The PDK used here is IHP SG13G2 with a modified .lib file: the timing, capacitance and power values were changed, while the .lef, .gds and wire RC files are unchanged. All results below are for the modified .lib, and differ from what the original PDK gives.

$ cat src/rtl/vend_pkg.sv
// Shared types and coin helpers for the vending controller: FSM states,
// one-hot coin encodings, denomination values and greedy change selection.
package vend_pkg;

  typedef enum logic [2:0] {
    ST_IDLE,
    ST_DIGIT2,
    ST_CHECK,
    ST_VEND,
    ST_CHANGE
  } state_t;

  localparam logic [4:0] COIN_5   = 5'b00001;
  localparam logic [4:0] COIN_10  = 5'b00010;
  localparam logic [4:0] COIN_20  = 5'b00100;
  localparam logic [4:0] COIN_50  = 5'b01000;
  localparam logic [4:0] COIN_100 = 5'b10000;

  localparam int unsigned DENOM_5   = 5;
  localparam int unsigned DENOM_10  = 10;
  localparam int unsigned DENOM_20  = 20;
  localparam int unsigned DENOM_50  = 50;
  localparam int unsigned DENOM_100 = 100;

  // Non-one-hot patterns map to zero so callers never credit a malformed coin.
  function automatic int unsigned coin_value(input logic [4:0] c);
    case (c)
      COIN_5:   return DENOM_5;
      COIN_10:  return DENOM_10;
      COIN_20:  return DENOM_20;
      COIN_50:  return DENOM_50;
      COIN_100: return DENOM_100;
      default:  return 0;
    endcase
  endfunction

  function automatic logic [4:0] greedy_coin(input int unsigned amount);
    if (amount >= DENOM_100) return COIN_100;
    if (amount >= DENOM_50)  return COIN_50;
    if (amount >= DENOM_20)  return COIN_20;
    if (amount >= DENOM_10)  return COIN_10;
    if (amount >= DENOM_5)   return COIN_5;
    return 5'b00000;
  endfunction

endpackage

$ cat src/rtl/vend_if.sv
// Bus between the vending core and the keypad / coin / restock front end
// (master) and the dispense / coin-return actuators.
interface vend_if #(
  parameter int NUM_PRODUCTS = 10,
  parameter int PRICE_W      = 8,
  parameter int CREDIT_W     = 8,
  parameter int QTY_W        = 4
);
  logic                            coin_valid;
  logic [4:0]                      coin;
  logic                            sel_valid;
  logic [3:0]                      sel_code;
  logic                            cancel;
  logic [NUM_PRODUCTS*PRICE_W-1:0] price_of_all;
  logic                            restock_valid;
  logic [6:0]                      restock_prod;
  logic [QTY_W-1:0]                restock_qty;

  logic                            coin_accept;
  logic                            coin_reject;
  logic [CREDIT_W-1:0]             credit;
  logic                            vend_pulse;
  logic [6:0]                      vend_prod;
  logic                            change_valid;
  logic [4:0]                      change_coin;
  logic                            err_sel;
  logic                            err_stock;
  logic                            err_funds;
  logic                            busy;

  modport master (
    output coin_valid, coin, sel_valid, sel_code, cancel, price_of_all,
           restock_valid, restock_prod, restock_qty,
    input  coin_accept, coin_reject, credit, vend_pulse, vend_prod,
           change_valid, change_coin, err_sel, err_stock, err_funds, busy
  );

  modport slave (
    input  coin_valid, coin, sel_valid, sel_code, cancel, price_of_all,
           restock_valid, restock_prod, restock_qty,
    output coin_accept, coin_reject, credit, vend_pulse, vend_prod,
           change_valid, change_coin, err_sel, err_stock, err_funds, busy
  );
endinterface

$ cat src/rtl/vend_stock_bank.sv
// Per-product stock counters with a restock write, a single decrement port
// and a combinational read port; restock beats decrement on the same slot.
module vend_stock_bank #(
  parameter int NUM_PRODUCTS = 10,
  parameter int QTY_W        = 4
) (
  input  logic             clk,
  input  logic             reset,
  input  logic             restock_valid,
  input  logic [6:0]       restock_prod,
  input  logic [QTY_W-1:0] restock_qty,
  input  logic             dec_valid,
  input  logic [6:0]       dec_prod,
  input  logic [6:0]       rd_prod,
  output logic [QTY_W-1:0] rd_qty
);

  logic [QTY_W-1:0]        stock_reg  [NUM_PRODUCTS];
  logic [QTY_W-1:0]        stock_next [NUM_PRODUCTS];
  logic [NUM_PRODUCTS-1:0] hit_restock;
  logic [NUM_PRODUCTS-1:0] hit_dec;

  // Products are numbered from 1, so slot gi holds product gi+1.
  generate
    for (genvar gi = 0; gi < NUM_PRODUCTS; gi++) begin : g_slot
      assign hit_restock[gi] = restock_valid && (restock_prod == 7'(gi + 1));
      assign hit_dec[gi]     = dec_valid && (dec_prod == 7'(gi + 1)) && (stock_reg[gi] != '0);
      assign stock_next[gi]  = hit_restock[gi] ? restock_qty :
                               hit_dec[gi]     ? stock_reg[gi] - QTY_W'(1) :
                                                 stock_reg[gi];
    end
  endgenerate

  always_ff @(posedge clk) begin
    if (reset) begin
      for (int i = 0; i < NUM_PRODUCTS; i++) stock_reg[i] <= '0;
    end else begin
      stock_reg <= stock_next;
    end
  end

  always_comb begin
    rd_qty = '0;
    for (int i = 0; i < NUM_PRODUCTS; i++) begin
      if (rd_prod == 7'(i + 1)) rd_qty = stock_reg[i];
    end
  end

endmodule

$ cat src/rtl/vend_core.sv
// Vending controller: coin credit, two-digit selection, range/stock/funds
// check, vend strobe and greedy one-coin-per-cycle change or refund.
module vend_core
  import vend_pkg::*;
#(
  parameter int NUM_PRODUCTS = 10,
  parameter int PRICE_W      = 8,
  parameter int CREDIT_W     = 8,
  parameter int QTY_W        = 4,
  parameter int MAX_CREDIT   = 250
) (
  input logic   clk,
  input logic   reset,
  vend_if.slave bus
);

  state_t              state_reg, state_next;
  logic [3:0]          d1_reg, d1_next;
  logic [3:0]          d2_reg, d2_next;
  logic [CREDIT_W-1:0] credit_reg, credit_next;
  logic                coin_accept_reg, coin_accept_next;
  logic                coin_reject_reg, coin_reject_next;
  logic                vend_pulse_reg, vend_pulse_next;
  logic [6:0]          vend_prod_reg, vend_prod_next;
  logic                change_valid_reg, change_valid_next;
  logic [4:0]          change_coin_reg, change_coin_next;
  logic                err_sel_reg, err_sel_next;
  logic                err_stock_reg, err_stock_next;
  logic                err_funds_reg, err_funds_next;
  logic                busy_reg;

  logic [PRICE_W-1:0]  price_arr [NUM_PRODUCTS];
  logic [PRICE_W-1:0]  price_sel;
  logic [QTY_W-1:0]    stock_qty;
  logic [7:0]          p_full;
  logic [6:0]          prod;
  logic                sel_bad, stock_empty, funds_low;
  logic                entry_state, coin_ok, can_change, dec_valid;
  logic [4:0]          greedy;

  generate
    for (genvar gi = 0; gi < NUM_PRODUCTS; gi++) begin : g_price
      assign price_arr[gi] = bus.price_of_all[gi*PRICE_W +: PRICE_W];
    end
  endgenerate

  // Eight bits so that out-of-range keypad codes cannot alias into range.
  assign p_full      = 8'(d1_reg) * 8'd10 + 8'(d2_reg);
  assign prod        = p_full[6:0];
  assign sel_bad     = (p_full == 8'd0) || (32'(p_full) > 32'(NUM_PRODUCTS));
  assign stock_empty = (stock_qty == '0);
  assign funds_low   = 32'(credit_reg) < 32'(price_sel);
  assign entry_state = (state_reg == ST_IDLE) || (state_reg == ST_DIGIT2);
  assign coin_ok     = $onehot(bus.coin) &&
                       (32'(credit_reg) + coin_value(bus.coin) <= 32'(MAX_CREDIT));
  assign can_change  = 32'(credit_reg) >= DENOM_5;
  assign greedy      = greedy_coin(32'(credit_reg));

  always_comb begin
    price_sel = '0;
    for (int i = 0; i < NUM_PRODUCTS; i++) begin
      if (32'(prod) == 32'(i + 1)) price_sel = price_arr[i];
    end
  end

  vend_stock_bank #(
    .NUM_PRODUCTS(NUM_PRODUCTS),
    .QTY_W       (QTY_W)
  ) u_stock (
    .clk          (clk),
    .reset        (reset),
    .restock_valid(bus.restock_valid),
    .restock_prod (bus.restock_prod),
    .restock_qty  (bus.restock_qty),
    .dec_valid    (dec_valid),
    .dec_prod     (prod),
    .rd_prod      (prod),
    .rd_qty       (stock_qty)
  );

  always_ff @(posedge clk) begin
    if (reset) begin
      state_reg        <= ST_IDLE;
      d1_reg           <= '0;
      d2_reg           <= '0;
      credit_reg       <= '0;
      coin_accept_reg  <= 1'b0;
      coin_reject_reg  <= 1'b0;
      vend_pulse_reg   <= 1'b0;
      vend_prod_reg    <= '0;
      change_valid_reg <= 1'b0;
      change_coin_reg  <= '0;
      err_sel_reg      <= 1'b0;
      err_stock_reg    <= 1'b0;
      err_funds_reg    <= 1'b0;
      busy_reg         <= 1'b0;
    end else begin
      state_reg        <= state_next;
      d1_reg           <= d1_next;
      d2_reg           <= d2_next;
      credit_reg       <= credit_next;
      coin_accept_reg  <= coin_accept_next;
      coin_reject_reg  <= coin_reject_next;
      vend_pulse_reg   <= vend_pulse_next;
      vend_prod_reg    <= vend_prod_next;
      change_valid_reg <= change_valid_next;
      change_coin_reg  <= change_coin_next;
      err_sel_reg      <= err_sel_next;
      err_stock_reg    <= err_stock_next;
      err_funds_reg    <= err_funds_next;
      busy_reg         <= (state_next == ST_CHECK) || (state_next == ST_VEND) ||
                          (state_next == ST_CHANGE);
    end
  end

  always_comb begin
    state_next = state_reg;
    case (state_reg)
      ST_IDLE: begin
        if (bus.cancel)         state_next = ST_CHANGE;
        else if (bus.sel_valid) state_next = ST_DIGIT2;
      end
      ST_DIGIT2: begin
        if (bus.cancel)         state_next = ST_CHANGE;
        else if (bus.sel_valid) state_next = ST_CHECK;
      end
      ST_CHECK:  state_next = (sel_bad || stock_empty || funds_low) ? ST_IDLE : ST_VEND;
      ST_VEND:   state_next = can_change ? ST_CHANGE : ST_IDLE;
      ST_CHANGE: state_next = can_change ? ST_CHANGE : ST_IDLE;
      default:   state_next = ST_IDLE;
    endcase
  end

  always_comb begin
    d1_next           = d1_reg;
    d2_next           = d2_reg;
    credit_next       = credit_reg;
    coin_accept_next  = 1'b0;
    coin_reject_next  = 1'b0;
    vend_pulse_next   = 1'b0;
    vend_prod_next    = vend_prod_reg;
    change_valid_next = 1'b0;
    change_coin_next  = '0;
    err_sel_next      = 1'b0;
    err_stock_next    = 1'b0;
    err_funds_next    = 1'b0;
    dec_valid         = 1'b0;

    if (bus.coin_valid) begin
      if (entry_state && coin_ok) begin
        coin_accept_next = 1'b1;
        credit_next      = CREDIT_W'(32'(credit_reg) + coin_value(bus.coin));
      end else begin
        coin_reject_next = 1'b1;
      end
    end

    case (state_reg)
      ST_IDLE, ST_DIGIT2: begin
        if (bus.cancel) begin
          d1_next = '0;
          d2_next = '0;
        end else if (bus.sel_valid) begin
          if (state_reg == ST_IDLE) d1_next = bus.sel_code;
          else                      d2_next = bus.sel_code;
        end
      end
      ST_CHECK: begin
        d1_next = '0;
        d2_next = '0;
        if (sel_bad)          err_sel_next   = 1'b1;
        else if (stock_empty) err_stock_next = 1'b1;
        else if (funds_low)   err_funds_next = 1'b1;
        else begin
          credit_next     = CREDIT_W'(32'(credit_reg) - 32'(price_sel));
          dec_valid       = 1'b1;
          vend_pulse_next = 1'b1;
          vend_prod_next  = prod;
        end
      end
      // Both states pay out one greedy coin per cycle from the current credit.
      ST_VEND, ST_CHANGE: begin
        if (can_change) begin
          change_valid_next = 1'b1;
          change_coin_next  = greedy;
          credit_next       = CREDIT_W'(32'(credit_reg) - coin_value(greedy));
        end
      end
      default: ;
    endcase
  end

  assign bus.coin_accept  = coin_accept_reg;
  assign bus.coin_reject  = coin_reject_reg;
  assign bus.credit       = credit_reg;
  assign bus.vend_pulse   = vend_pulse_reg;
  assign bus.vend_prod    = vend_prod_reg;
  assign bus.change_valid = change_valid_reg;
  assign bus.change_coin  = change_coin_reg;
  assign bus.err_sel      = err_sel_reg;
  assign bus.err_stock    = err_stock_reg;
  assign bus.err_funds    = err_funds_reg;
  assign bus.busy         = busy_reg;

endmodule

$ cat src/flat_wrapper.sv
// flat-port wrapper written by rule: the top's interface ports become plain ports
module vend_core_flat import vend_pkg::*;
#(
  parameter int NUM_PRODUCTS = 10,
  parameter int PRICE_W      = 8,
  parameter int CREDIT_W     = 8,
  parameter int QTY_W        = 4,
  parameter int MAX_CREDIT   = 250
)
  (clk, reset, bus_coin_valid, bus_coin, bus_sel_valid, bus_sel_code, bus_cancel, bus_price_of_all, bus_restock_valid, bus_restock_prod, bus_restock_qty, bus_coin_accept, bus_coin_reject, bus_credit, bus_vend_pulse, bus_vend_prod, bus_change_valid, bus_change_coin, bus_err_sel, bus_err_stock, bus_err_funds, bus_busy);
  vend_if #(.NUM_PRODUCTS(NUM_PRODUCTS), .PRICE_W(PRICE_W), .CREDIT_W(CREDIT_W), .QTY_W(QTY_W)) bus_i ();
  input logic clk;
  input logic reset;
  input wire logic [$bits(bus_i.coin_valid)-1:0] bus_coin_valid;
  input wire logic [$bits(bus_i.coin)-1:0] bus_coin;
  input wire logic [$bits(bus_i.sel_valid)-1:0] bus_sel_valid;
  input wire logic [$bits(bus_i.sel_code)-1:0] bus_sel_code;
  input wire logic [$bits(bus_i.cancel)-1:0] bus_cancel;
  input wire logic [$bits(bus_i.price_of_all)-1:0] bus_price_of_all;
  input wire logic [$bits(bus_i.restock_valid)-1:0] bus_restock_valid;
  input wire logic [$bits(bus_i.restock_prod)-1:0] bus_restock_prod;
  input wire logic [$bits(bus_i.restock_qty)-1:0] bus_restock_qty;
  output wire logic [$bits(bus_i.coin_accept)-1:0] bus_coin_accept;
  output wire logic [$bits(bus_i.coin_reject)-1:0] bus_coin_reject;
  output wire logic [$bits(bus_i.credit)-1:0] bus_credit;
  output wire logic [$bits(bus_i.vend_pulse)-1:0] bus_vend_pulse;
  output wire logic [$bits(bus_i.vend_prod)-1:0] bus_vend_prod;
  output wire logic [$bits(bus_i.change_valid)-1:0] bus_change_valid;
  output wire logic [$bits(bus_i.change_coin)-1:0] bus_change_coin;
  output wire logic [$bits(bus_i.err_sel)-1:0] bus_err_sel;
  output wire logic [$bits(bus_i.err_stock)-1:0] bus_err_stock;
  output wire logic [$bits(bus_i.err_funds)-1:0] bus_err_funds;
  output wire logic [$bits(bus_i.busy)-1:0] bus_busy;
  assign bus_i.coin_valid = bus_coin_valid;
  assign bus_i.coin = bus_coin;
  assign bus_i.sel_valid = bus_sel_valid;
  assign bus_i.sel_code = bus_sel_code;
  assign bus_i.cancel = bus_cancel;
  assign bus_i.price_of_all = bus_price_of_all;
  assign bus_i.restock_valid = bus_restock_valid;
  assign bus_i.restock_prod = bus_restock_prod;
  assign bus_i.restock_qty = bus_restock_qty;
  assign bus_coin_accept = bus_i.coin_accept;
  assign bus_coin_reject = bus_i.coin_reject;
  assign bus_credit = bus_i.credit;
  assign bus_vend_pulse = bus_i.vend_pulse;
  assign bus_vend_prod = bus_i.vend_prod;
  assign bus_change_valid = bus_i.change_valid;
  assign bus_change_coin = bus_i.change_coin;
  assign bus_err_sel = bus_i.err_sel;
  assign bus_err_stock = bus_i.err_stock;
  assign bus_err_funds = bus_i.err_funds;
  assign bus_busy = bus_i.busy;
  vend_core #(.NUM_PRODUCTS(NUM_PRODUCTS), .PRICE_W(PRICE_W), .CREDIT_W(CREDIT_W), .QTY_W(QTY_W), .MAX_CREDIT(MAX_CREDIT)) u_core (.clk(clk), .reset(reset), .bus(bus_i));
endmodule
$ cat config.mk
export PLATFORM = ihp-sg13g2
export DESIGN_NAME = vend_core_flat
export DESIGN_NICKNAME = d
export VERILOG_FILES = /design/src/rtl/vend_pkg.sv /design/src/rtl/vend_if.sv /design/src/rtl/vend_stock_bank.sv /design/src/rtl/vend_core.sv /design/src/flat_wrapper.sv
export SDC_FILE = /design/constraint.sdc
export NUM_CORES = 1
export LEC_CHECK = 0
export ABC_CLOCK_PERIOD_IN_PS = 4000
export BUFFER_PORTS_ARGS = -buffer_cell sg13g2_buf_4
export CAP_MARGIN = 20
export CORE_MARGIN = 30
export CORE_UTILIZATION = 30
export CTS_BUF_LIST = sg13g2_buf_16
export CTS_CLUSTER_DIAMETER = 60
export DETAILED_ROUTE_END_ITERATION = 16
export GPL_ROUTABILITY_DRIVEN = 1
export HOLD_SLACK_MARGIN = 0.06
export LIB_FILES = /design/modified/sg13g2_stdcell_typ_1p20V_25C.lib
export SYNTH_ARGS = -nofsm -noshare
export SYNTH_HDL_FRONTEND = slang
export SYNTH_SLANG_ARGS = --single-unit
$ cat constraint.sdc
create_clock -name clk -period 4 [get_ports clk]
set_clock_uncertainty 0.1 [all_clocks]
set_input_delay 0.6 -clock clk [delete_from_list [all_inputs] [get_ports clk]]
set_output_delay 0.6 -clock clk [all_outputs]
set_load 0.02 [all_outputs]
$ cat ihp-sg13g2_excerpts/config.mk
# Excerpt of ihp-sg13g2/config.mk
# A value set with ?= is a default, which the design's own settings replace.
export DONT_USE_CELLS += \
sg13g2_lgcp_1 \
sg13g2_sighold \
sg13g2_slgcp_1 \
sg13g2_dfrbp_2
export CORE_MARGIN ?= 17.5
export PLACE_DENSITY ?= 0.65
export MIN_ROUTING_LAYER    ?= Metal2
export MAX_ROUTING_LAYER    ?= Metal5
$ cat ihp-sg13g2_excerpts/tech.lef
# Excerpt of ihp-sg13g2/lef/sg13g2_tech.lef
LAYER Metal1
  TYPE ROUTING ;
  DIRECTION HORIZONTAL ;
  PITCH 0.42 ;
  WIDTH 0.16 ;
END Metal1
LAYER Metal2
  TYPE ROUTING ;
  DIRECTION VERTICAL ;
  PITCH 0.48 ;
  WIDTH 0.20 ;
END Metal2
LAYER Metal3
  TYPE ROUTING ;
  DIRECTION HORIZONTAL ;
  PITCH 0.42 ;
  WIDTH 0.20 ;
END Metal3
LAYER Metal4
  TYPE ROUTING ;
  DIRECTION VERTICAL ;
  PITCH 0.48 ;
  WIDTH 0.20 ;
END Metal4
LAYER Metal5
  TYPE ROUTING ;
  DIRECTION HORIZONTAL ;
  PITCH 0.42 ;
  WIDTH 0.20 ;
END Metal5
# Excerpt of ihp-sg13g2/lef/sg13g2_stdcell.lef
SITE CoreSite
  CLASS CORE ;
  SIZE 0.48 BY 3.78 ;
END CoreSite
$ cat ihp-sg13g2_excerpts/setRC.tcl
# Excerpt of ihp-sg13g2/setRC.tcl
# Resistance in kohm and capacitance in pF, per um of wire. Final timing uses extracted values instead.
set_layer_rc -layer Metal2 -resistance 2.53519E-03 -capacitance 1.69121E-04
set_layer_rc -layer Metal3 -resistance 1.54329E-03 -capacitance 1.82832E-04
set_layer_rc -layer Metal4 -resistance 6.31424E-04 -capacitance 1.66454E-04
set_layer_rc -layer Metal5 -resistance 6.84051E-04 -capacitance 8.57431E-05
set_wire_rc -signal -resistance 2.07259E-03 -capacitance 1.73072E-04
set_wire_rc -clock -resistance 2.48603E-03 -capacitance 1.44812E-04
$ cat ihp-sg13g2_excerpts/modified/cells.lib
/* Modified .lib (not the original IHP SG13G2 values) */
/* Excerpt of the modified library that the flow read. Cells: for some kinds of gate, the type with
   the most instances after synthesis. It also covers part of the worst setup path after layout.
   Some of that path's arcs have their delay table, with only the index points near the path's slews
   and loads. Where several tables fit an arc's edges, the slowest sets its delay; tables that set
   no delay on this path are left out. Further tables are examples, with their first few index
   points only. Other cells, attributes and tables are omitted. */
/* /design/modified/sg13g2_stdcell_typ_1p20V_25C.lib (modified) */
library (sg13g2_stdcell_typ_1p20V_25C) {
  delay_model : table_lookup;
  capacitive_load_unit (1,pf);
  leakage_power_unit : "1pW";
  time_unit : "1ns";
  voltage_unit : "1V";
  nom_voltage : 1.2;
  power_lut_template (POWER_7x7ds1) {
    variable_1 : input_transition_time;
    variable_2 : total_output_net_capacitance;
  }
  lu_table_template (TIMING_DELAY_7x7ds1) {
    variable_1 : input_net_transition;
    variable_2 : total_output_net_capacitance;
  }
  power_lut_template (passive_POWER_7x1ds1) {
    variable_1 : input_transition_time;
  }
  cell (sg13g2_a21oi_1) {
    area : 9.072;
    cell_leakage_power : 285.048;
    pin (Y) {
      direction : "output";
      function : "!((A1*A2)+B1)";
      timing () {
        related_pin : "A2";
        timing_sense : negative_unate;
        timing_type : combinational;
        cell_fall (TIMING_DELAY_7x7ds1) {
          index_1 ("0.0186, 0.0966, 0.174");
          index_2 ("0.001, 0.0234");
          values ( \
            "0.0349811, 0.110594", \
            "0.0580202, 0.140466", \
            "0.0731647, 0.166338" \
          );
        }
      }
    }
    pin (A1) {
      direction : "input";
      capacitance : 0.00406879;
    }
    pin (A2) {
      direction : "input";
      capacitance : 0.00411681;
    }
    pin (B1) {
      direction : "input";
      capacitance : 0.00388569;
    }
  }
  cell (sg13g2_and2_1) {
    area : 9.072;
    cell_leakage_power : 229.809;
    pin (X) {
      direction : "output";
      function : "(A*B)";
      timing () {
        related_pin : "A";
        timing_sense : positive_unate;
        timing_type : combinational;
        cell_rise (TIMING_DELAY_7x7ds1) {
          index_1 ("0.0186, 0.0966");
          index_2 ("0.001, 0.0234");
          values ( \
            "0.0682864, 0.139134", \
            "0.101442, 0.173292" \
          );
        }
      }
    }
    pin (A) {
      direction : "input";
      capacitance : 0.00289852;
    }
    pin (B) {
      direction : "input";
      capacitance : 0.00289118;
    }
  }
  cell (sg13g2_buf_1) {
    area : 7.2576;
    cell_leakage_power : 287.927;
    pin (X) {
      direction : "output";
      function : "A";
      timing () {
        related_pin : "A";
        timing_sense : positive_unate;
        timing_type : combinational;
        cell_fall (TIMING_DELAY_7x7ds1) {
          index_1 ("0.0186, 0.0966, 0.174");
          index_2 ("0.039, 0.0648");
          values ( \
            "0.117075, 0.164138", \
            "0.14521, 0.19231", \
            "0.162788, 0.210014" \
          );
        }
      }
    }
    pin (A) {
      direction : "input";
      capacitance : 0.00301031;
    }
  }
  cell (sg13g2_dfrbpq_1) {
    area : 48.9888;
    cell_leakage_power : 735.143;
    pin (Q) {
      direction : "output";
      function : "IQ";
      timing () {
        related_pin : "CLK";
        timing_sense : non_unate;
        timing_type : rising_edge;
        cell_rise (TIMING_DELAY_7x7ds1) {
          index_1 ("0.0186, 0.0966, 0.174");
          index_2 ("0.039, 0.0648, 0.108");
          values ( \
            "0.235736, 0.2997, 0.406093", \
            "0.269789, 0.333435, 0.439898", \
            "0.292517, 0.356153, 0.462583" \
          );
        }
      }
    }
    pin (CLK) {
      direction : "input";
      capacitance : 0.00288047;
      internal_power () {
        rise_power (passive_POWER_7x1ds1) {
          index_1 ("0.0186, 0.0966");
          values ( \
            "0.0106049, 0.0102341" \
          );
        }
      }
    }
    pin (D) {
      direction : "input";
      capacitance : 0.0014764;
    }
    pin (RESET_B) {
      direction : "input";
      capacitance : 0.00529013;
    }
    ff (IQ,IQN) {
      clear : "RESET_B'";
      clocked_on : "CLK";
      next_state : "D";
    }
  }
  cell (sg13g2_inv_1) {
    area : 5.4432;
    cell_leakage_power : 76.2339;
    pin (Y) {
      direction : "output";
      function : "!(A)";
      timing () {
        related_pin : "A";
        timing_sense : negative_unate;
        timing_type : combinational;
        cell_rise (TIMING_DELAY_7x7ds1) {
          index_1 ("0.0186, 0.0966, 0.174");
          index_2 ("0.001, 0.0234");
          values ( \
            "0.0213873, 0.0882928", \
            "0.0414267, 0.132474", \
            "0.0514377, 0.167471" \
          );
        }
      }
    }
    pin (A) {
      direction : "input";
      capacitance : 0.00263805;
    }
  }
  cell (sg13g2_mux2_1) {
    area : 18.144;
    cell_leakage_power : 376.899;
    pin (X) {
      direction : "output";
      function : "(!S*A0)+(S*A1)";
    }
    pin (A0) {
      direction : "input";
      capacitance : 0.00261372;
    }
    pin (A1) {
      direction : "input";
      capacitance : 0.00271153;
    }
    pin (S) {
      direction : "input";
      capacitance : 0.00474729;
    }
  }
  cell (sg13g2_mux4_1) {
    area : 38.1024;
    pin (X) {
      direction : "output";
      function : "(A0*(!S0*!S1))+(A1*(S0*!S1))+(A2*(!S0*S1))+(A3*(S0*S1))";
      timing () {
        related_pin : "S0";
        timing_sense : negative_unate;
        timing_type : combinational;
        when : "(A2 * !A3 * S1)";
        cell_fall (TIMING_DELAY_7x7ds1) {
          index_1 ("0.174, 0.3294, 0.6408");
          index_2 ("0.0234, 0.039, 0.0648");
          values ( \
            "0.479964, 0.536217, 0.621742", \
            "0.532095, 0.588119, 0.67362", \
            "0.610757, 0.666596, 0.751863" \
          );
        }
      }
    }
    pin (A0) {
      direction : "input";
      capacitance : 0.00261546;
    }
    pin (A1) {
      direction : "input";
      capacitance : 0.00259416;
    }
    pin (A2) {
      direction : "input";
      capacitance : 0.00261419;
    }
    pin (A3) {
      direction : "input";
      capacitance : 0.00267224;
    }
    pin (S0) {
      direction : "input";
      capacitance : 0.00775385;
    }
    pin (S1) {
      direction : "input";
      capacitance : 0.00471697;
    }
  }
  cell (sg13g2_nand2_1) {
    area : 7.2576;
    cell_leakage_power : 175.49;
    pin (Y) {
      direction : "output";
      function : "!(A*B)";
      internal_power () {
        related_pin : "B";
        rise_power (POWER_7x7ds1) {
          index_1 ("0.0186, 0.0966, 0.174");
          index_2 ("0.001, 0.0234, 0.039");
          values ( \
            "0.0013427, 0.00144426, 0.00142727", \
            "0.0012377, 0.00135056, 0.00135414", \
            "0.00131778, 0.00130811, 0.00133365" \
          );
        }
      }
    }
    pin (A) {
      direction : "input";
      capacitance : 0.00323224;
    }
    pin (B) {
      direction : "input";
      capacitance : 0.00333549;
    }
  }
  cell (sg13g2_nand4_1) {
    area : 10.8864;
    pin (Y) {
      direction : "output";
      function : "!(A*B*C*D)";
      timing () {
        related_pin : "C";
        timing_sense : negative_unate;
        timing_type : combinational;
        cell_fall (TIMING_DELAY_7x7ds1) {
          index_1 ("0.0186, 0.0966, 0.174");
          index_2 ("0.001, 0.0234, 0.039");
          values ( \
            "0.114033, 0.370244, 0.546654", \
            "0.15097, 0.413427, 0.590437", \
            "0.176779, 0.450965, 0.628975" \
          );
        }
      }
    }
    pin (A) {
      direction : "input";
      capacitance : 0.00321555;
    }
    pin (B) {
      direction : "input";
      capacitance : 0.00337158;
    }
    pin (C) {
      direction : "input";
      capacitance : 0.00339256;
    }
    pin (D) {
      direction : "input";
      capacitance : 0.00335926;
    }
  }
  cell (sg13g2_nor2_1) {
    area : 7.2576;
    cell_leakage_power : 105.313;
    pin (Y) {
      direction : "output";
      function : "!(A+B)";
    }
    pin (A) {
      direction : "input";
      capacitance : 0.00285824;
    }
    pin (B) {
      direction : "input";
      capacitance : 0.00274392;
    }
  }
  cell (sg13g2_nor4_2) {
    area : 21.7728;
    pin (Y) {
      direction : "output";
      function : "!(A+B+C+D)";
      timing () {
        related_pin : "B";
        timing_sense : negative_unate;
        timing_type : combinational;
        cell_rise (TIMING_DELAY_7x7ds1) {
          index_1 ("0.0186, 0.0966");
          index_2 ("0.001, 0.0468, 0.078");
          values ( \
            "0.136195, 0.487948, 0.724125", \
            "0.168668, 0.522122, 0.758772" \
          );
        }
      }
    }
    pin (A) {
      direction : "input";
      capacitance : 0.00541335;
    }
    pin (B) {
      direction : "input";
      capacitance : 0.00537413;
    }
    pin (C) {
      direction : "input";
      capacitance : 0.00533174;
    }
    pin (D) {
      direction : "input";
      capacitance : 0.00520193;
    }
  }
  cell (sg13g2_o21ai_1) {
    area : 9.072;
    cell_leakage_power : 200.091;
    pin (Y) {
      direction : "output";
      function : "!((A1+A2)*B1)";
      timing () {
        related_pin : "A1";
        timing_sense : negative_unate;
        timing_type : combinational;
        cell_rise (TIMING_DELAY_7x7ds1) {
          index_1 ("0.174, 0.3294");
          index_2 ("0.001, 0.0234");
          values ( \
            "0.101357, 0.252551", \
            "0.12476, 0.297724" \
          );
        }
      }
      internal_power () {
        related_pin : "B1";
        rise_power (POWER_7x7ds1) {
          index_1 ("0.0186, 0.0966, 0.174");
          index_2 ("0.001, 0.0234");
          values ( \
            "0.00150174, 0.00195714", \
            "0.00136574, 0.00174785", \
            "0.00149723, 0.00161957" \
          );
        }
      }
    }
    pin (A1) {
      direction : "input";
      capacitance : 0.0032704;
    }
    pin (A2) {
      direction : "input";
      capacitance : 0.00324038;
    }
    pin (B1) {
      direction : "input";
      capacitance : 0.00311334;
    }
  }
  cell (sg13g2_or2_1) {
    area : 9.072;
    cell_leakage_power : 207.96;
    pin (X) {
      direction : "output";
      function : "(A+B)";
      timing () {
        related_pin : "A";
        timing_sense : positive_unate;
        timing_type : combinational;
        cell_rise (TIMING_DELAY_7x7ds1) {
          index_1 ("0.0186, 0.0966, 0.174");
          index_2 ("0.001, 0.0234, 0.039");
          values ( \
            "0.054112, 0.117447, 0.159143", \
            "0.0897892, 0.153627, 0.195373", \
            "0.112797, 0.177469, 0.219177" \
          );
        }
      }
    }
    pin (A) {
      direction : "input";
      capacitance : 0.00232062;
    }
    pin (B) {
      direction : "input";
      capacitance : 0.00215929;
    }
  }
  cell (sg13g2_tiehi) {
    area : 7.2576;
    cell_leakage_power : 105.1;
    pin (L_HI) {
      direction : "output";
      function : "1";
    }
  }
  cell (sg13g2_xnor2_1) {
    area : 14.5152;
    cell_leakage_power : 449.912;
    pin (Y) {
      direction : "output";
      function : "!(A^B)";
    }
    pin (A) {
      direction : "input";
      capacitance : 0.00640884;
    }
    pin (B) {
      direction : "input";
      capacitance : 0.00580067;
    }
  }
  cell (sg13g2_xor2_1) {
    area : 14.5152;
    pin (X) {
      direction : "output";
      function : "(A^B)";
      timing () {
        related_pin : "A";
        timing_sense : positive_unate;
        timing_type : combinational;
        when : "!B";
        cell_rise (TIMING_DELAY_7x7ds1) {
          index_1 ("0.0966, 0.174");
          index_2 ("0.0234, 0.039, 0.0648, 0.108");
          values ( \
            "0.195881, 0.269328, 0.390102, 0.592112", \
            "0.215547, 0.288849, 0.409753, 0.61194" \
          );
        }
      }
    }
    pin (A) {
      direction : "input";
      capacitance : 0.00654961;
    }
    pin (B) {
      direction : "input";
      capacitance : 0.0058546;
    }
  }
}
Results with the modified .lib:
=== Cells and area after synthesis, for the excerpt's cell types ===
{| class="wikitable"
|+ Instances and area
! library cell !! number !! area (µm²)
|-
| nand2_1 || 101 || 733.0
|-
| o21ai_1 || 91 || 825.6
|-
| dfrbpq_1 || 79 || 3870.1
|-
| nor2_1 || 71 || 515.3
|-
| a21oi_1 || 67 || 607.8
|-
| buf_1 || 54 || 391.9
|-
| and2_1 || 36 || 326.6
|-
| inv_1 || 31 || 168.7
|-
| xnor2_1 || 28 || 406.4
|-
| nand4_1 || 20 || 217.7
|-
| or2_1 || 18 || 163.3
|-
| mux2_1 || 15 || 272.2
|-
| xor2_1 || 10 || 145.2
|-
| mux4_1 || 6 || 228.6
|-
| nor4_2 || 4 || 87.1
|-
| tiehi || 1 || 7.3
|-
| other types (19) || 372 || 4234.0
|-
| all cells || 1004 || 13200.7
|}

=== Worst setup path after layout, arc by arc ===
Extracted parasitics: loads include the wires, and delays are computed at the effective capacitance, not at the whole load.

* Kind: register -> register
* Clock arrival at the launching flip-flop: 0.2039 ns

{| class="wikitable"
|+ Arc by arc
! library cell !! pins !! edges !! wire delay to the input (ns) !! input slew (ns) !! load capacitance (pF) !! cell delay (ns) !! output arrival (ns)
|-
| dfrbpq_1 || CLK -> Q || rise -> rise || 0.0000 || 0.0201 || 0.0435 || 0.2473 || 0.4512
|-
| xor2_1 || A -> X || rise -> rise || 0.0004 || 0.1610 || 0.0538 || 0.3545 || 0.8060
|-
| mux4_1 || S0 -> X || rise -> fall || 0.0012 || 0.3740 || 0.0263 || 0.5538 || 1.3610
|-
| buf_1 || A -> X || fall -> fall || 0.0002 || 0.1570 || 0.0450 || 0.1694 || 1.5306
|-
| nand4_1 || C -> Y || fall -> rise || 0.0008 || 0.1187 || 0.0061 || 0.1272 || 1.6587
|-
| nand4_1 || B -> Y || rise -> fall || 0.0001 || 0.0954 || 0.0161 || 0.3180 || 1.9767
|-
| o21ai_1 || A1 -> Y || fall -> rise || 0.0002 || 0.2974 || 0.0077 || 0.1705 || 2.1474
|-
| xnor2_1 || B -> Y || rise -> rise || 0.0001 || 0.1204 || 0.0220 || 0.1762 || 2.3237
|-
| nand4_1 || C -> Y || rise -> fall || 0.0003 || 0.1722 || 0.0055 || 0.2308 || 2.5548
|-
| nand4_1 || D -> Y || fall -> rise || 0.0000 || 0.1656 || 0.0044 || 0.1426 || 2.6975
|-
| buf_1 || A -> X || rise -> rise || 0.0000 || 0.0999 || 0.0484 || 0.1800 || 2.8776
|-
| a21oi_2 || A1 -> Y || rise -> fall || 0.0006 || 0.1656 || 0.0293 || 0.1268 || 3.0049
|-
| a21oi_2 || A2 -> Y || fall -> rise || 0.0004 || 0.0974 || 0.0508 || 0.1842 || 3.1894
|-
| buf_2 || A -> X || rise -> rise || 0.0004 || 0.1862 || 0.0393 || 0.1483 || 3.3382
|-
| buf_1 || A -> X || rise -> rise || 0.0011 || 0.0752 || 0.0428 || 0.1587 || 3.4980
|-
| a21oi_1 || A2 -> Y || rise -> fall || 0.0009 || 0.1471 || 0.0065 || 0.0899 || 3.5888
|-
| nor4_2 || B -> Y || fall -> rise || 0.0001 || 0.0572 || 0.0029 || 0.1668 || 3.7557
|}

* Arrival: 3.7557 ns
* Data required time: 3.9673 ns
* Slack: 0.2116 ns

Results with the modified .lib:
==> flow_summary.toml <==
[synth]
syn_area_per_cell_um2 = 13.1
ys_warn_count = 1
synth_cell_types = 35
synthFlopType = "dfrbpq_1"
yosys-top-cells-area = "dfrbpq_1 29%, o21ai_1 6.3%, nand2_1 5.6%, a21oi_1 4.6%, a221oi_1 4.5%"
synth_top_area_share_pct = 29.3
ys_ff_latch = 79
syn_area_um2 = 13200
synth_seq_area_share_pct = 29.3
syn_inst = 1004
yosysTopAreaCell = "dfrbpq_1"

[pwr]
p_per_area_nw_per_um2 = 178
power.share.clock_pct = 28.2
peakVddDrop_mv = 5.91
p_comb_share_pct = 33.1
seqPwrFrac_pct = 38.7
intPower_mw = 1.90
swShare_pct = 33.4
p_switching_mw = 0.956
cellLeakagePower_nw = 3270

[sta]
worstMarginPinSlew_ns = 0.601
hold_viol_final = 0
fin_crit_ns = 3.79
finalSetupTns_ns = 0
rsz0062_at_grt = "false"
max_freq_mhz = 264
setup_violations = 0
hold-worst-slack_ns = 0.156
slew_headroom_pct = 76.0
finalCritPeriodShare_pct = 94.7
slew_viol_final = 0
drv_fanout = 1

[routing]
drt-total-wl_um = 37800
via_per_inst = 6.64
ant_nets = 0
drcViolationCount = 0
first_iter_violations = 598
wl_per_cell_um = 31.0
vias = 8096
first_pass_iters = 5

[layout]
regArea_um2 = 3870
syn_to_final_growth_pct = 22.1
final_cells = 1219
final_core_util_pct = 37.1
nets = 1326
largest_reg_flops = 40
multiInputGateArea_um2 = 8220
drive_gt1_share_pct = 13.6
n_fill_cell = 2909
n_antenna_cell = 0

[grt]
metal3_usage_pct = 11.1
grtUsagemetal4_pct = 0.154
busiest_layer = "Metal2"
track_usage_pct = 6.70
grt_overflow = 0
grt_max_degree = 17
metal2_usage_pct = 16.1
grt_pass1_vias = 7823
grt_pass1_wl_um = 55600
antenna_found_initial = 0

[clocking]
cts_tree = "built"
clk_pin_slew_ns = 0.02
cts_sinks = 79
cts_htree_levels = 4
insertion_delay_ns = 0.20
clock-root-buffer = "buf_16"
hold_buffers = 0
cts_buffer_depth = 2
cts_buffers = 17
cts_resized = 0
cts_setup_buffers = 0

[min_path]
holdPathEnd = "u_core.bus.vend_prod[4]$_SDFFE_PP0P_"
hp-class = "flop to flop"
hold_depth = 1
hp-start = "u_core.bus.vend_prod[4]$_SDFFE_PP0P_"

[floorplan]
die_h_um = 270
dieArea_um2 = 72800
num_tap_cells = 0
coreArea_um2 = 43500
die_w_um = 270
ios = 134
initial_utilization_pct = 30.3
row_count = 55

[worst_setup_path]
r2r_end = "u_core.u_stock.stock_reg[30]$_SDFFE_PP0P_"
arrival_ns = 3.76
crit_fanout = 8
crit_type = "flop to flop"
endpoint_kind = "flop"
cp.required_ns = 3.97
start_kind = "flop"
r2r_cells = 16
ff2ff_setup_slack_ns = 0.21
reg2reg_from = "u_core.d1_reg[2]$_SDFFE_PP0P_"

[placed_design]
hpwl_um = 31400
io_buffers = 133
place_congestion = 0.601
post-place-cells = 1201

[run_status]
violations = "max-fanout violations"
status = "finished with violations"

[job]
maxCapViolCount = 0
-- cells by family (layout without fill, tap and decap cells) --
group                  Yosys count  count (layout)  synth area share [%]
AND/OR/NAND/NOR                494             494                  34.5
AO/OA/AOI/OAI                  247             247                  19.7
buffers and inverters          124             261                  8.40
flip-flops                      79              79                  29.3
XOR/XNOR                        38              38                  4.18
multiplexers                    21              21                  3.79
other                            1              79                0.0550
-- critical path: stages, from the launching register on --
cell,delay [ns]
dfrbpq_1,0.25
xor2_1,0.35
mux4_1,0.55
buf_1,0.17
nand4_1,0.13
nand4_1,0.32
o21ai_1,0.17
xnor2_1,0.18
nand4_1,0.23
nand4_1,0.14
buf_1,0.18
a21oi_2,0.13
a21oi_2,0.18
buf_2,0.15
buf_1,0.16
a21oi_1,0.09
nor4_2,0.17
-- cell usage in the layout (no fill, tap or decap), drive strengths merged, types with 20 or more instances in the layout --
cell	count
nor4	24
nand2	101
buf	228
nand3	48
nand4	20
nand2b	42
inv	33
xnor2	28
o21ai	91
a221oi	41
nor2	75
nor3	55
a22oi	22
a21oi	70
a21o	23
dfrbpq	79
tiehi	79
and4	21
and2	36
-- power by group through the flow --
| stage | Clock (mW) | Combinational (mW) | Sequential, mW |
|---|---|---|---|
| 2_1_floorplan | 0 | 0.690 | 1.11 |
| 3_3_place_gp | 0 | 0.931 | 1.12 |
| 3_5_place_dp | 0 | 0.931 | 1.12 |
| 4_1_cts | 0.820 | 0.940 | 1.11 |
| 5_1_grt | 0.847 | 1.04 | 1.11 |
| 6_report | 0.806 | 0.948 | 1.11 |
-- through the flow --
step	worst slack, ns	power, mW	area (µm²)
2_1_floorplan	1.34	1.80	13800
3_3_place_gp	0.434	2.05	15300
3_5_place_dp	0.337	2.05	15300
4_1_cts	0.287	2.87	16100
5_1_grt	0.0340	3.00	16100
6_report	0.212	2.86	16100
-- worst max-delay path by stage --
stage                                  startpoint                                         to  slack, ns  depth (start not counted)
floorplan           u_core.d1_reg[2]$_SDFFE_PP0P_            u_core.bus.credit[3]$_SDFF_PP0_       1.34                         17
global route        u_core.d1_reg[1]$_SDFFE_PP0P_  u_core.u_stock.stock_reg[37]$_SDFFE_PP0P_       0.03                         19
detailed placement  u_core.d1_reg[2]$_SDFFE_PP0P_  u_core.u_stock.stock_reg[30]$_SDFFE_PP0P_       0.34                         16
CTS                 u_core.d1_reg[2]$_SDFFE_PP0P_  u_core.u_stock.stock_reg[37]$_SDFFE_PP0P_       0.29                         16
global placement    u_core.d1_reg[2]$_SDFFE_PP0P_  u_core.u_stock.stock_reg[30]$_SDFFE_PP0P_       0.43                         16
finish              u_core.d1_reg[2]$_SDFFE_PP0P_  u_core.u_stock.stock_reg[30]$_SDFFE_PP0P_       0.21                         16
-- cell type report --
cell class,instances,area share [%]
inverters,32,1.09
clock buffers,17,4.78
multi-input cells,800,51.0
flip-flops and latches,79,24.0
clock inverters,1,0.0338
repair buffers,211,15.6
tie cells,79,3.56
-- cell usage after synthesis (10+ instances only) --
cell type,number
a21o_1,23
a21oi_1,67
a221oi_1,41
a22oi_1,22
and2_1,36
and3_1,16
and4_1,21
buf_1,54
buf_2,17
buf_4,12
dfrbpq_1,79
inv_1,31
mux2_1,15
nand2_1,101
nand2b_1,42
nand3_1,48
nand3b_1,10
nand4_1,20
nor2_1,71
nor2b_1,15
nor3_1,55
nor4_1,20
o21ai_1,91
or2_1,18
or3_1,11
xnor2_1,28
xor2_1,10
-- layer usage --
layer | vias to the layer above | wire (µm)
Metal5 | - | 97
Metal4 | 8 | 1930
Metal3 | 326 | 17600
Metal2 | 3760 | 18200
Metal1 | 4002 | -
No activity file was read; power rests on OpenSTA's default activity.
